`src/rtl/mac_seq_nbit.sv`:
```
// Sequential unsigned multiply-accumulate: one CHUNKxCHUNK multiplier is reused over
// (WIDTH/CHUNK)^2 cycles, then the product is loaded into or added to a wrapping accumulator.
module mac_seq_nbit #(
  parameter int WIDTH     = 16,
  parameter int CHUNK     = 8,
  parameter int ACC_WIDTH = 2*WIDTH+8
) (
  input  logic                   clk,
  input  logic                   reset,
  input  logic                   start,
  input  logic                   acc_en,
  input  logic                   clear,
  input  logic [WIDTH-1:0]       a,
  input  logic [WIDTH-1:0]       b,
  output logic                   busy,
  output logic                   done,
  output logic [2*WIDTH-1:0]     product,
  output logic [ACC_WIDTH-1:0]   acc,
  output logic                   ovf
);
  localparam int N     = WIDTH / CHUNK;
  localparam int IDX_W = (N > 1) ? $clog2(N) : 1;
  localparam logic [IDX_W-1:0] LAST = IDX_W'(N - 1);

  typedef enum logic [1:0] {IDLE, RUN, DONE} state_t;

  state_t                 state_q, state_d;
  logic [WIDTH-1:0]       a_q, a_d, b_q, b_d;
  logic                   acc_en_q, acc_en_d;
  logic [IDX_W-1:0]       i_q, i_d, j_q, j_d;
  logic [2*WIDTH-1:0]     partial_q, partial_d;
  logic [2*WIDTH-1:0]     product_q, product_d;
  logic [ACC_WIDTH-1:0]   acc_q, acc_d;
  logic                   ovf_q, ovf_d;
  logic                   busy_q, busy_d, done_q, done_d;

  logic [CHUNK-1:0]       a_slice, b_slice;
  logic [2*CHUNK-1:0]     pp;
  logic [31:0]            shamt;
  logic [2*WIDTH-1:0]     pp_shift;
  logic [ACC_WIDTH:0]     acc_sum;
  logic                   last_step;

  assign a_slice   = a_q[int'(i_q)*CHUNK +: CHUNK];
  assign b_slice   = b_q[int'(j_q)*CHUNK +: CHUNK];
  assign pp        = {{CHUNK{1'b0}}, a_slice} * {{CHUNK{1'b0}}, b_slice};
  assign shamt     = 32'((int'(i_q) + int'(j_q)) * CHUNK);
  assign pp_shift  = (2*WIDTH)'(pp) << shamt;
  // Extra MSB captures the carry out of the accumulator for the sticky overflow.
  assign acc_sum   = {1'b0, acc_q} + {1'b0, ACC_WIDTH'(partial_q)};
  assign last_step = (i_q == LAST) && (j_q == LAST);

  always_ff @(posedge clk) begin
    if (reset) begin
      state_q   <= IDLE;
      a_q       <= '0;
      b_q       <= '0;
      acc_en_q  <= 1'b0;
      i_q       <= '0;
      j_q       <= '0;
      partial_q <= '0;
      product_q <= '0;
      acc_q     <= '0;
      ovf_q     <= 1'b0;
      busy_q    <= 1'b0;
      done_q    <= 1'b0;
    end else begin
      state_q   <= state_d;
      a_q       <= a_d;
      b_q       <= b_d;
      acc_en_q  <= acc_en_d;
      i_q       <= i_d;
      j_q       <= j_d;
      partial_q <= partial_d;
      product_q <= product_d;
      acc_q     <= acc_d;
      ovf_q     <= ovf_d;
      busy_q    <= busy_d;
      done_q    <= done_d;
    end
  end

  always_comb begin
    state_d = state_q;
    case (state_q)
      IDLE:    if (start) state_d = RUN;
      RUN:     if (last_step) state_d = DONE;
      DONE:    state_d = IDLE;
      default: state_d = IDLE;
    endcase
  end

  always_comb begin
    a_d       = a_q;
    b_d       = b_q;
    acc_en_d  = acc_en_q;
    i_d       = i_q;
    j_d       = j_q;
    partial_d = partial_q;
    product_d = product_q;
    acc_d     = acc_q;
    ovf_d     = ovf_q;
    busy_d    = (state_d != IDLE);
    done_d    = (state_d == DONE);
    case (state_q)
      IDLE: begin
        if (start) begin
          a_d       = a;
          b_d       = b;
          acc_en_d  = acc_en;
          partial_d = '0;
          i_d       = '0;
          j_d       = '0;
        end
      end
      RUN: begin
        partial_d = partial_q + pp_shift;
        if (j_q == LAST) begin
          j_d = '0;
          i_d = i_q + 1'b1;
        end else begin
          j_d = j_q + 1'b1;
        end
      end
      DONE: begin
        product_d = partial_q;
        if (acc_en_q) begin
          acc_d = acc_sum[ACC_WIDTH-1:0];
          if (acc_sum[ACC_WIDTH]) ovf_d = 1'b1;
        end else begin
          acc_d = ACC_WIDTH'(partial_q);
        end
      end
      default: ;
    endcase
    // clear wins over the DONE update of acc/ovf; product is unaffected.
    if (clear) begin
      acc_d = '0;
      ovf_d = 1'b0;
    end
  end

  assign busy    = busy_q;
  assign done    = done_q;
  assign product = product_q;
  assign acc     = acc_q;
  assign ovf     = ovf_q;
endmodule

```
`config.mk`:
```
export PLATFORM = asap7
export DESIGN_NAME = mac_seq_nbit
export DESIGN_NICKNAME = d
export VERILOG_FILES = /design/src/rtl/mac_seq_nbit.sv
export SDC_FILE = /design/constraint.sdc
export NUM_CORES = 1
export LEC_CHECK = 0
export ABC_AREA = 1
export BUFFER_PORTS_ARGS = -buffer_cell BUFx2_ASAP7_75t_R
export CORE_ASPECT_RATIO = 1.75
export CORE_MARGIN = 1.2
export CORE_UTILIZATION = 30
export CORNER = WC
export DETAILED_ROUTE_END_ITERATION = 8
export GPL_TIMING_DRIVEN = 0
export PLACE_DENSITY = 0.56
export SYNTH_ARGS = -nofsm -noshare
export SYNTH_HDL_FRONTEND = slang
export SYNTH_SLANG_ARGS = --single-unit
```
`constraint.sdc`:
```
# times in ps, capacitances in fF
create_clock -name clk -period 3720 [get_ports clk]
set_clock_uncertainty 5 [all_clocks]
set_input_delay 558 -clock clk [delete_from_list [all_inputs] [get_ports clk]]
set_output_delay 558 -clock clk [all_outputs]
set_load 0.5 [all_outputs]
```
==> results by group, run 1 <==
Status
  – Outcome: finished, final reports clean

Layout
  – Area Growth Syn to Fin: 12.2%
  – Non-Filler Cell Area, Final: 223 um2
  – # diodes: 0
  – Share of cells above drive strength 1: ~33%
  – Fin nets: 2003
  – Fin util: 34.0%

Critical path
  – Crit end category: flip-flop
  – CP required: 3805 ps
  – Critical path buffers and inverters: 9
  – CP max FO: 10
  – Most used cell, CP: FAx1
  – Setup CP Type: reg2reg
  – Crit-path slowest cell: DFFHQNx1
  – Startpoint types: flip-flop
  – CP delay by family, top: adder cells
  – CP arrival: 1645 ps
  – Worst path max stage delay: roughly 110 ps

Global routing
  – Largest net degree at the start of global routing: 17
  – Global-route wire length before repair: between 7 and 8 mm
  – Grt total ovfl: 0
  – GR Util All Layers: approximately 8.0%
  – Vias in the first global route: 14100

Place
  – Routability cong.: ~0.58
  – HPWL Detailed: roughly 4.5 mm
  – I/O Buffers: ~110
  – Post-placement cell area: 214 um2

Timing
  – Slew @ Worst Pin: 175 ps
  – Peak Freq: 641 MHz
  – Total negative slack: 0 ps
  – Unrepaired setup endpoints after global routing: no
  – Tmin final: 1561 ps
  – Final setup vio count: 0
  – Worst rel slew slack: a little under half
  – Final slew viol count: 0
  – Final hold vios: 0
  – Period utilization: a little over two fifths
  – Worst hold margin: 83.4 ps

Detailed routing
  – M3 wire len: 3.23 mm
  – Post-route ant nets: 0
  – DR pass1 iterations: 4
  – M4 WL: 218 um
  – Via count: 14600
  – Avg WL per Cell: 2.39 um
  – DRT M2 WL: approximately 1.6 mm
  – Routed wire length: 5.23 mm
  – 1st-iter DRT viols: 206
  – Vias per cell: 6.67
  – DR DRC count: 0

Clock network
  – Clock-pin slew on the worst setup and hold paths: between 20 and 25 ps
  – Post-cts resize count: 0
  – CTS buffer count: 17
  – Root Driver: BUFx8
  – CTS tree: built
  – CTS Sinks: 143
  – H-tree levels: 4
  – # hold bufs at CTS: 0
  – CTS max path bufs: 2
  – Post-CTS repair timing setup buffer count: 0
  – Skew-Pair Late Insertion Delay: 122 ps

Synth
  – Post-synth ARST share: 0%
  – Sequential fraction of the synthesis area: 21.0%
  – Yosys top cell area share: 21.0%
  – Top FF cell, synth: DFFHQNx1
  – Syn_nets: around 1900
  – Synth Area per Inst: 0.111 um2
  – Most numerous cell in the Yosys netlist: INVx1
  – Ys Warns: 1
  – Register bit total from synthesis: 143
  – Synth area leaders: DFFHQNx1, OA21x2, AOI21x1
  – Post-synth cell types: 36
  – Synth area leader: DFFHQNx1
  – Top cells by count, synth: INVx1, NAND2x1, OA21x2
  – Mapped cell area: a little under 200 um2
  – Synth Instances: 1791

Floorplan
  – Starting Density: 30.3%
  – Die Span Y: 36.4 um
  – Cell row count: 125
  – Die area: 795 um2
  – Die X: 21.8 um
  – Core box area: 654 um2
  – # IOs: 112

Flow run
  – Max Cap Viol: 0

Power and ir drop
  – Gate power share: 37.9%
  – Seq pwr share: 27.4%
  – Sw Share: between 30% and 40%
  – Clk pwr share: approximately a third
  – Pint: 0.0887 mW
  – Sw Pwr: 0.0534 mW
  – Worst vdd ir: around 0.46 mV
  – Power density cells: 652 mW/mm2
  – Static Leak: between 3000 and 4000 nW

Worst hold path
  – HP Class: reg2reg
through the flow:
stage	total power, mW	std cells	setup slack, ps
final	0.145	2183	2159
after global routing	0.150	2183	2087
after CTS	0.146	2183	2156
after detailed placement	0.0959	2152	2164
after global placement	0.0956	2152	2177
after floorplan	0.0885	1791	2308
area by class of cell:
class / instances / area (um2)
plain buffers: 95 / 7.39
clock buffers: 20 / 6.39
clock inverters: 11 / 2.49
fillers: 3265 / 432
inverters: 335 / 14.8
multi-input cells: 1218 / 134
flip-flops and latches: 143 / 41.7
well taps: 250 / 7.29
repair buffers: 111 / 8.09
kinds of logic after synthesis:
group	after synthesis	synth area share, %
AOI/OAI and AO/OA	560	31.1
xor gates and xnor gates	85	6.87
DFF	143	21.0
adders and majority gates	51	5.03
and+or+nand+nor	522	24.8
buffers and inverters	430	11.2
layer usage:
| metal | part of all wire, % | track usage [%] | vias up |
|---|---|---|---|
| M7 | 0 | 0 | - |
| M6 | 0 | 0 | 0 |
| M5 | 4.0 | 2.52 | 0 |
| M4 | 4.2 | 1.42 | 115 |
| M3 | 62 | 21.0 | 480 |
| M2 | 30 | 13.1 | 8100 |
| M1 | - | - | 5860 |
power by group through the flow:
stage | Combinational, mW | Clock (mW) | Sequential, mW
3_3_place_gp | 0.0546 | 0 | 0.0409
5_1_grt | 0.0576 | 0.0522 | 0.0398
2_1_floorplan | 0.0478 | 0 | 0.0407
4_1_cts | 0.0551 | 0.0510 | 0.0398
3_5_place_dp | 0.0550 | 0 | 0.0409
6_report | 0.0550 | 0.0504 | 0.0398
sequential cells by signal (all words and copies together), names as in the netlist:
signal	count
acc	40
partial_q	32
product	32
a_q	16
b_q	16
state_q	2
acc_en_q	1
busy	1
i_q	1
j_q	1
ovf	1
worst reg2reg max path, delay by kind of cell, from the launching register on:
kind                       cells  stage delay (ps)
buffers and inverters          9              319
and+or+nand+nor                8              264
AOI/OAI and AO/OA             10              317
adders and majority gates      7              442
xor gates and xnor gates       1               74
DFF                            1              110
path summary, 6_finish.rpt:
kind	startpoint	to	slack, ps	cells after the start
min reg2reg	acc[39]	acc[39]	83	1
max reg2reg	j_q	partial_q[28]	2159	35
min	acc[39]	acc[39]	83	1
max	j_q	partial_q[28]	2159	35
cell usage in the layout, fill, tap and decap left out, types with 13 or more instances in the layout:
cell type  count
AO21x1        78
AO22x1        27
AOI21x1      134
OA211x2       19
INVx1        327
BUFx2        202
AND3x1        33
NOR3x1        13
OA21x2       161
OAI21x1      112
XNOR2x2       14
AND2x2       102
NAND3x1       21
NAND2x1      163
BUFx16f       16
FAx1          45
XOR2x2        71
NOR2x1       160
DFFHQNx1     143
Note: power is estimated with default switching activity, not from simulation.
==> run 2, diff against run 1 <==
Settings changed: PLACE_DENSITY 0.56 to 0.57.
Clock period 3720 ps to 1320 ps, I/O delays scaled along.
==> run 2 against run 1 <==
Largest cell class unchanged. Routed wire length is 4.2% lower. Global-route usage is 0.39 points lower. Critical path depth stayed put. Final cell count is 3.9% higher. Register-to-register slack worse by 2300 ps. The run now ends with negative setup slack unresolved. Die area stayed put. Maximum frequency is 10% higher. Non-clock buffer count is 85 higher. Combinational power grew to 3.1 times the previous value. Largest power group unchanged.
==> results by group, run 2 (synthesis gave the netlist of run 1 again) <==
Timing
  – Final hold vios: 0
  – Tmin final: 1418 ps
  – Worst rel slew slack: 45.2%
  – Period utilization: 107%
  – Peak Freq: 705 MHz
  – Unrepaired setup endpoints after global routing: yes
  – Final setup vio count: 19
  – Final slew viol count: 0
  – Slew @ Worst Pin: 175 ps
  – Min setup slack post-route: -98.2 ps

Place
  – Post-placement cell area: 214 um2
  – Worst slack at placement: -217 ps
  – HPWL Detailed: 4.22 mm
  – Placed cells: roughly 2200
  – Routability cong.: between 0.5 and 0.6
  – I/O Buffers: 111

Detailed routing
  – M3 wire len: ~3 mm
  – Post-route ant nets: 0
  – M4 WL: roughly 270 um
  – 1st-iter DRT viols: 190
  – Avg WL per Cell: between 2 and 2.5 um
  – Routed wire length: 5.01 mm
  – DR pass1 iterations: 4
  – DR DRC count: 0
  – Via count: 14900
  – Vias per cell: 6.58
  – DRT M2 WL: about 1.7 mm

Power and ir drop
  – Worst vdd ir: 1.05 mV
  – Clk pwr share: 31.6%
  – Sw Pwr: 0.152 mW
  – Pint: 0.260 mW
  – Sw Share: 36.5%
  – Static Leak: about 3200 nW
  – Seq pwr share: 26.8%
  – Gate power share: 41.5%
  – Power density cells: 1800 mW/mm2

Clock network
  – CTS tree: built
  – H-tree levels: 4
  – CTS max path bufs: 2
  – CTS buffer count: 17
  – Clock-pin slew on the worst setup and hold paths: between 15 and 20 ps
  – Root Driver: BUFx8
  – Skew-Pair Late Insertion Delay: 118 ps
  – CTS Sinks: 143

Critical path
  – Reg2Reg Setup Slack: -98 ps
  – Crit end category: flip-flop
  – Reg-to-Reg End: partial_q[22]
  – Startpoint types: flip-flop
  – CP arrival: ~1500 ps
  – R2R depth: 35
  – CP max FO: 5
  – Most used cell, CP: FAx1
  – CP required: 1401 ps
  – Crit-path slowest cell: FAx1
  – Worst path max stage delay: around 87 ps
  – Setup CP Type: reg2reg
  – R2R Path Start: j_q

Layout
  – Non-filler cells, final: 2269
  – Area Growth Syn to Fin: 16.3%
  – Max reg flops: 40
  – Commonest cells after routing, fill and taps aside: INVx1, BUFx2, OA21x2, NAND2x1, NOR2x1
  – # diodes: 0
  – Commonest non-fill, non-tap cell in the layout: INVx1
  – Fin util: 35.3%
  – Fin nets: 2088
  – Non-Filler Cell Area, Final: 231 um2
  – Share of cells above drive strength 1: 37.9%

Floorplan
  – Die area: 795 um2
  – Die Span Y: 36.4 um
  – Starting Density: 30.3%
  – Die X: 21.8 um
  – Core box area: 654 um2
  – Cell row count: 125
  – # IOs: 112

Worst hold path
  – Worst hold path startpoint: acc[39]
  – Worst Hold Depth: 1
  – HP Class: reg2reg
  – WHS Endpoint: acc[39]

Global routing
  – Largest net degree at the start of global routing: 17
  – Vias in the first global route: 14400
  – GR Util All Layers: 7.64%
  – Global-route wire length before repair: 7.62 mm
  – Grt total ovfl: 0

Flow run
  – Max Cap Viol: 0

Status
  – Failing checks: negative setup slack
  – Outcome: complete, but fails checks
run 2: cell types whose count changed in the layout (fill, tap and decap cells not counted), moves of 9 or more:
cell    before  now
NOR2x1     160  146
BUFx3        1   25
NOR2x2       9   23
BUFx2      202  254
INVx1      327  315
BUFx6f       1   11
INVx2        7   16
run 2: worst max path at each step:
| stage | slack (ps) | from | cells after the start | to |
|---|---|---|---|---|
| 3_3_place_gp | -206 | j_q | 35 | partial_q[24] |
| 4_1_cts | -98 | j_q | 33 | partial_q[23] |
| 2_1_floorplan | -70 | j_q | 35 | partial_q[28] |
| 5_1_grt | -166 | j_q | 37 | partial_q[24] |
| 3_5_place_dp | -217 | i_q | 34 | partial_q[24] |
| 6_report | -98 | j_q | 35 | partial_q[22] |
run 2: layout make-up:
cell class | instances | area (um2)
multi-input combinational | 1218 | 136
sequential | 143 | 41.7
buffer | 92 | 7.25
timing repair buffer | 199 | 15.7
inverter | 335 | 15.0
clock inverter | 9 | 1.27
fill | 3190 | 424
tap | 250 | 7.29
clock buffer | 23 | 6.33
run 2: power by group through the flow:
stage / sequential (mW) / combinational (mW) / clock, mW
after CTS: 0.112 / 0.162 / 0.132
final: 0.111 / 0.172 / 0.131
after global placement: 0.115 / 0.150 / 0
after floorplan: 0.114 / 0.132 / 0
after global routing: 0.112 / 0.181 / 0.136
after detailed placement: 0.115 / 0.152 / 0
run 2: per-layer routing:
layer / part of all wire (%) / vias up / GRT usage, %
M6: 0 / 0 / 0
M2: 34 / 8321 / 14.5
M4: 5.4 / 70 / 1.53
M3: 58 / 501 / 18.8
M1: - / 6032 / -
M5: 2.0 / 0 / 1.44
M7: 0 / - / 0
run 2: through the flow:
step	setup TNS, ps	total power [mW]	hold slack [ps]
after detailed placement	-3338	0.266	84.4
after global placement	-3144	0.265	83.4
after global routing	-2719	0.429	87.0
after floorplan	-718	0.246	80.3
final	-1264	0.415	84.2
after CTS	-1353	0.406	84.6
run 2: repair_timing:
item | 4_1_cts | 5_1_grt
setup buffers | 52 | 37
pin swaps | 70 | 87
hold buffers | 0 | 0
resized for setup | 14 | 32
endpoints found under the setup margin | 22 | 21
run 2: critical path: cells and delay by family, from the launching register on:
kind / cells / cell delay, ps
AO/OA/AOI/OAI: 7 / 201
XOR/XNOR: 1 / 70
adder cells (fa/ha/maj): 7 / 377
buffers and inverters: 10 / 324
flip-flops: 1 / 86
AND/OR/NAND/NOR: 10 / 315
==> run 3, diff against run 2 <==
Settings changed: SETUP_SLACK_MARGIN from default to 30.0.
==> run 3 against run 2 <==
The flow still finishes with violations (negative setup slack). Cell area rose by 0.25%. Highest routed layer unchanged. First-iteration DRC count fell by 18%. Combinational power barely moved. Final cell count fell by 0.26%. Utilization rose by 0.087 points. Die area did not move. Via count rose by 1.3%. Clock-buffer cell count fell by 2. Clock power rose by 8%. Register-to-register slack improved by 23 ps.
==> results by group, run 3 (synthesis gave the netlist of run 1 again) <==
Power and ir drop
  – Design Power: 0.425 mW
  – Seq pwr share: 26.2%
  – Clk pwr share: about a third
  – Worst vdd ir: 1.09 mV
  – Static Leak: 3230 nW
  – Pint: 0.265 mW
  – Sw Share: ~37%
  – Power density cells: around 1800 mW/mm2
  – Sw Pwr: 0.157 mW
  – Gate power share: 40.3%

Timing
  – Period utilization: 106%
  – Unrepaired setup endpoints after global routing: yes
  – Min setup slack post-route: -75.0 ps
  – Worst rel slew slack: 43.8%
  – Final setup vio count: 18
  – Final hold vios: 0
  – Slew @ Worst Pin: 180 ps
  – Tmin final: 1395 ps
  – Final slew viol count: 0
  – Total negative slack: -974 ps
  – Peak Freq: around 720 MHz

Layout
  – # diodes: 0
  – Commonest non-fill, non-tap cell in the layout: INVx1
  – Share of cells above drive strength 1: 37.6%
  – Max reg flops: 40
  – Fin nets: 2082
  – Number of fill cells: 3259
  – Commonest cells after routing, fill and taps aside: INVx1, BUFx2, OA21x2, NAND2x1, NOR2x1
  – Area Growth Syn to Fin: 16.6%

Worst hold path
  – HP Class: reg2reg
  – Worst Hold Depth: 1

Detailed routing
  – DR DRC count: 0
  – 1st-iter DRT viols: 156
  – Routed wire length: 5.08 mm
  – Post-route ant nets: 0
  – Avg WL per Cell: roughly 2.2 um
  – Vias per cell: 6.68
  – DR pass1 iterations: 4
  – Via count: 15100

Critical path
  – Startpoint types: flip-flop
  – CP max FO: 4
  – Setup CP Type: reg2reg
  – WP depth: 34
  – Critical path buffers and inverters: 11
  – CP delay by family, top: adder cells
  – CP arrival: 1476 ps
  – Worst path max stage delay: 86 ps
  – CP required: roughly 1400 ps
  – Crit-path slowest cell: DFFHQNx1
  – Most used cell, CP: FAx1
  – Crit end category: flip-flop
  – R2R depth: 34

Floorplan
  – Starting Density: 30.3%
  – Cell row count: approximately 130
  – Core box area: 654 um2
  – Die Span Y: 36.4 um
  – Die area: 795 um2
  – Die X: 21.8 um
  – # IOs: around 110

Place
  – Routability cong.: 0.579
  – Worst slack at placement: -213 ps
  – I/O Buffers: 111
  – HPWL Detailed: 4.29 mm

Clock network
  – Root Driver: BUFx8
  – CTS tree: built
  – Skew-Pair Late Insertion Delay: roughly 120 ps
  – H-tree levels: 4
  – CTS Sinks: between 100 and 150
  – # hold bufs at CTS: 0
  – CTS buffer count: 17
  – CTS max path bufs: 2
  – Clock-pin slew on the worst setup and hold paths: 19 ps

Global routing
  – Grt total ovfl: 0
  – Vias in the first global route: 14500
  – Global-route wire length before repair: 7.70 mm
  – GR Util All Layers: 7.73%
  – Largest net degree at the start of global routing: 17

Status
  – Outcome: complete, but fails checks
  – Failing checks: negative setup slack

Flow run
  – Max Cap Viol: 0
==> run 3: cell types whose count changed in the layout (fill, tap and decap cells not counted), moves of 2 or more <==
cell	change
BUFx6f	-3
BUFx3	+7
BUFx4f	+3
INVx6	+3
INVx3	-4
BUFx2	-15
NOR2x2	-2
NOR2x1	+2
==> run 3: power by group through the flow <==
stage,registers [mW],logic (mW),clock network [mW]
2_1_floorplan,0.114,0.132,0
3_3_place_gp,0.115,0.151,0
3_5_place_dp,0.115,0.152,0
4_1_cts,0.111,0.165,0.143
5_1_grt,0.111,0.179,0.147
6_report,0.111,0.171,0.142
==> run 3: area by class of cell <==
type | count | area (um2) | area share (%)
Multi-Input combinational cell | 1218 | 136 | 58.8
Sequential cell | 143 | 41.7 | 18.0
Inverter | 335 | 15.0 | 6.51
Timing Repair Buffer | 190 | 14.7 | 6.35
Buffer | 95 | 7.65 | 3.31
Tap cell | 250 | 7.29 | 3.15
Clock buffer | 21 | 6.50 | 2.81
Clock inverter | 11 | 2.29 | 0.990
==> run 3: routing by layer <==
metal	global-route usage (%)	wire [um]	part of all wire, %	vias up
M4	1.62	321	6.3	76
M2	14.2	1650	32	8472
M7	0	0	0	-
M3	19.4	3020	59	543
M1	-	-	-	6021
M6	0	0	0	0
M5	1.47	95	1.9	0
==> run 3: what timing repair did <==
item | 4_1_cts | 5_1_grt
resized for setup | 32 | 22
setup endpoints to repair | 24 | 21
pin swaps | 64 | 44
setup buffers | 55 | 24
==> run 3: final timing paths <==
check	from	end	slack, ps
setup / recovery	j_q	partial_q[31]	-75
hold / removal	acc[39]	acc[39]	84
setup reg to reg	j_q	partial_q[31]	-75
hold reg to reg	acc[39]	acc[39]	84
==> run 3: through the flow <==
stage          area (um2)  hold slack, ps  std cells  util, %
2_1_floorplan         199            80.3       1791        -
3_3_place_gp          214            83.6       2152     32.8
3_5_place_dp          214            84.4       2152     32.8
4_1_cts               229            84.5       2239     34.9
5_1_grt               231            87.8       2263     35.3
6_report              231            84.4       2263     35.3
==> run 3: worst register-to-register path, delay by kind of cell (launching register included) <==
kind	cells	stage delay, ps
compound gates	9	287
xor+xnor	1	45
fa+ha+maj	7	389
buf+inv	11	379
flops	1	86
simple gates	6	175
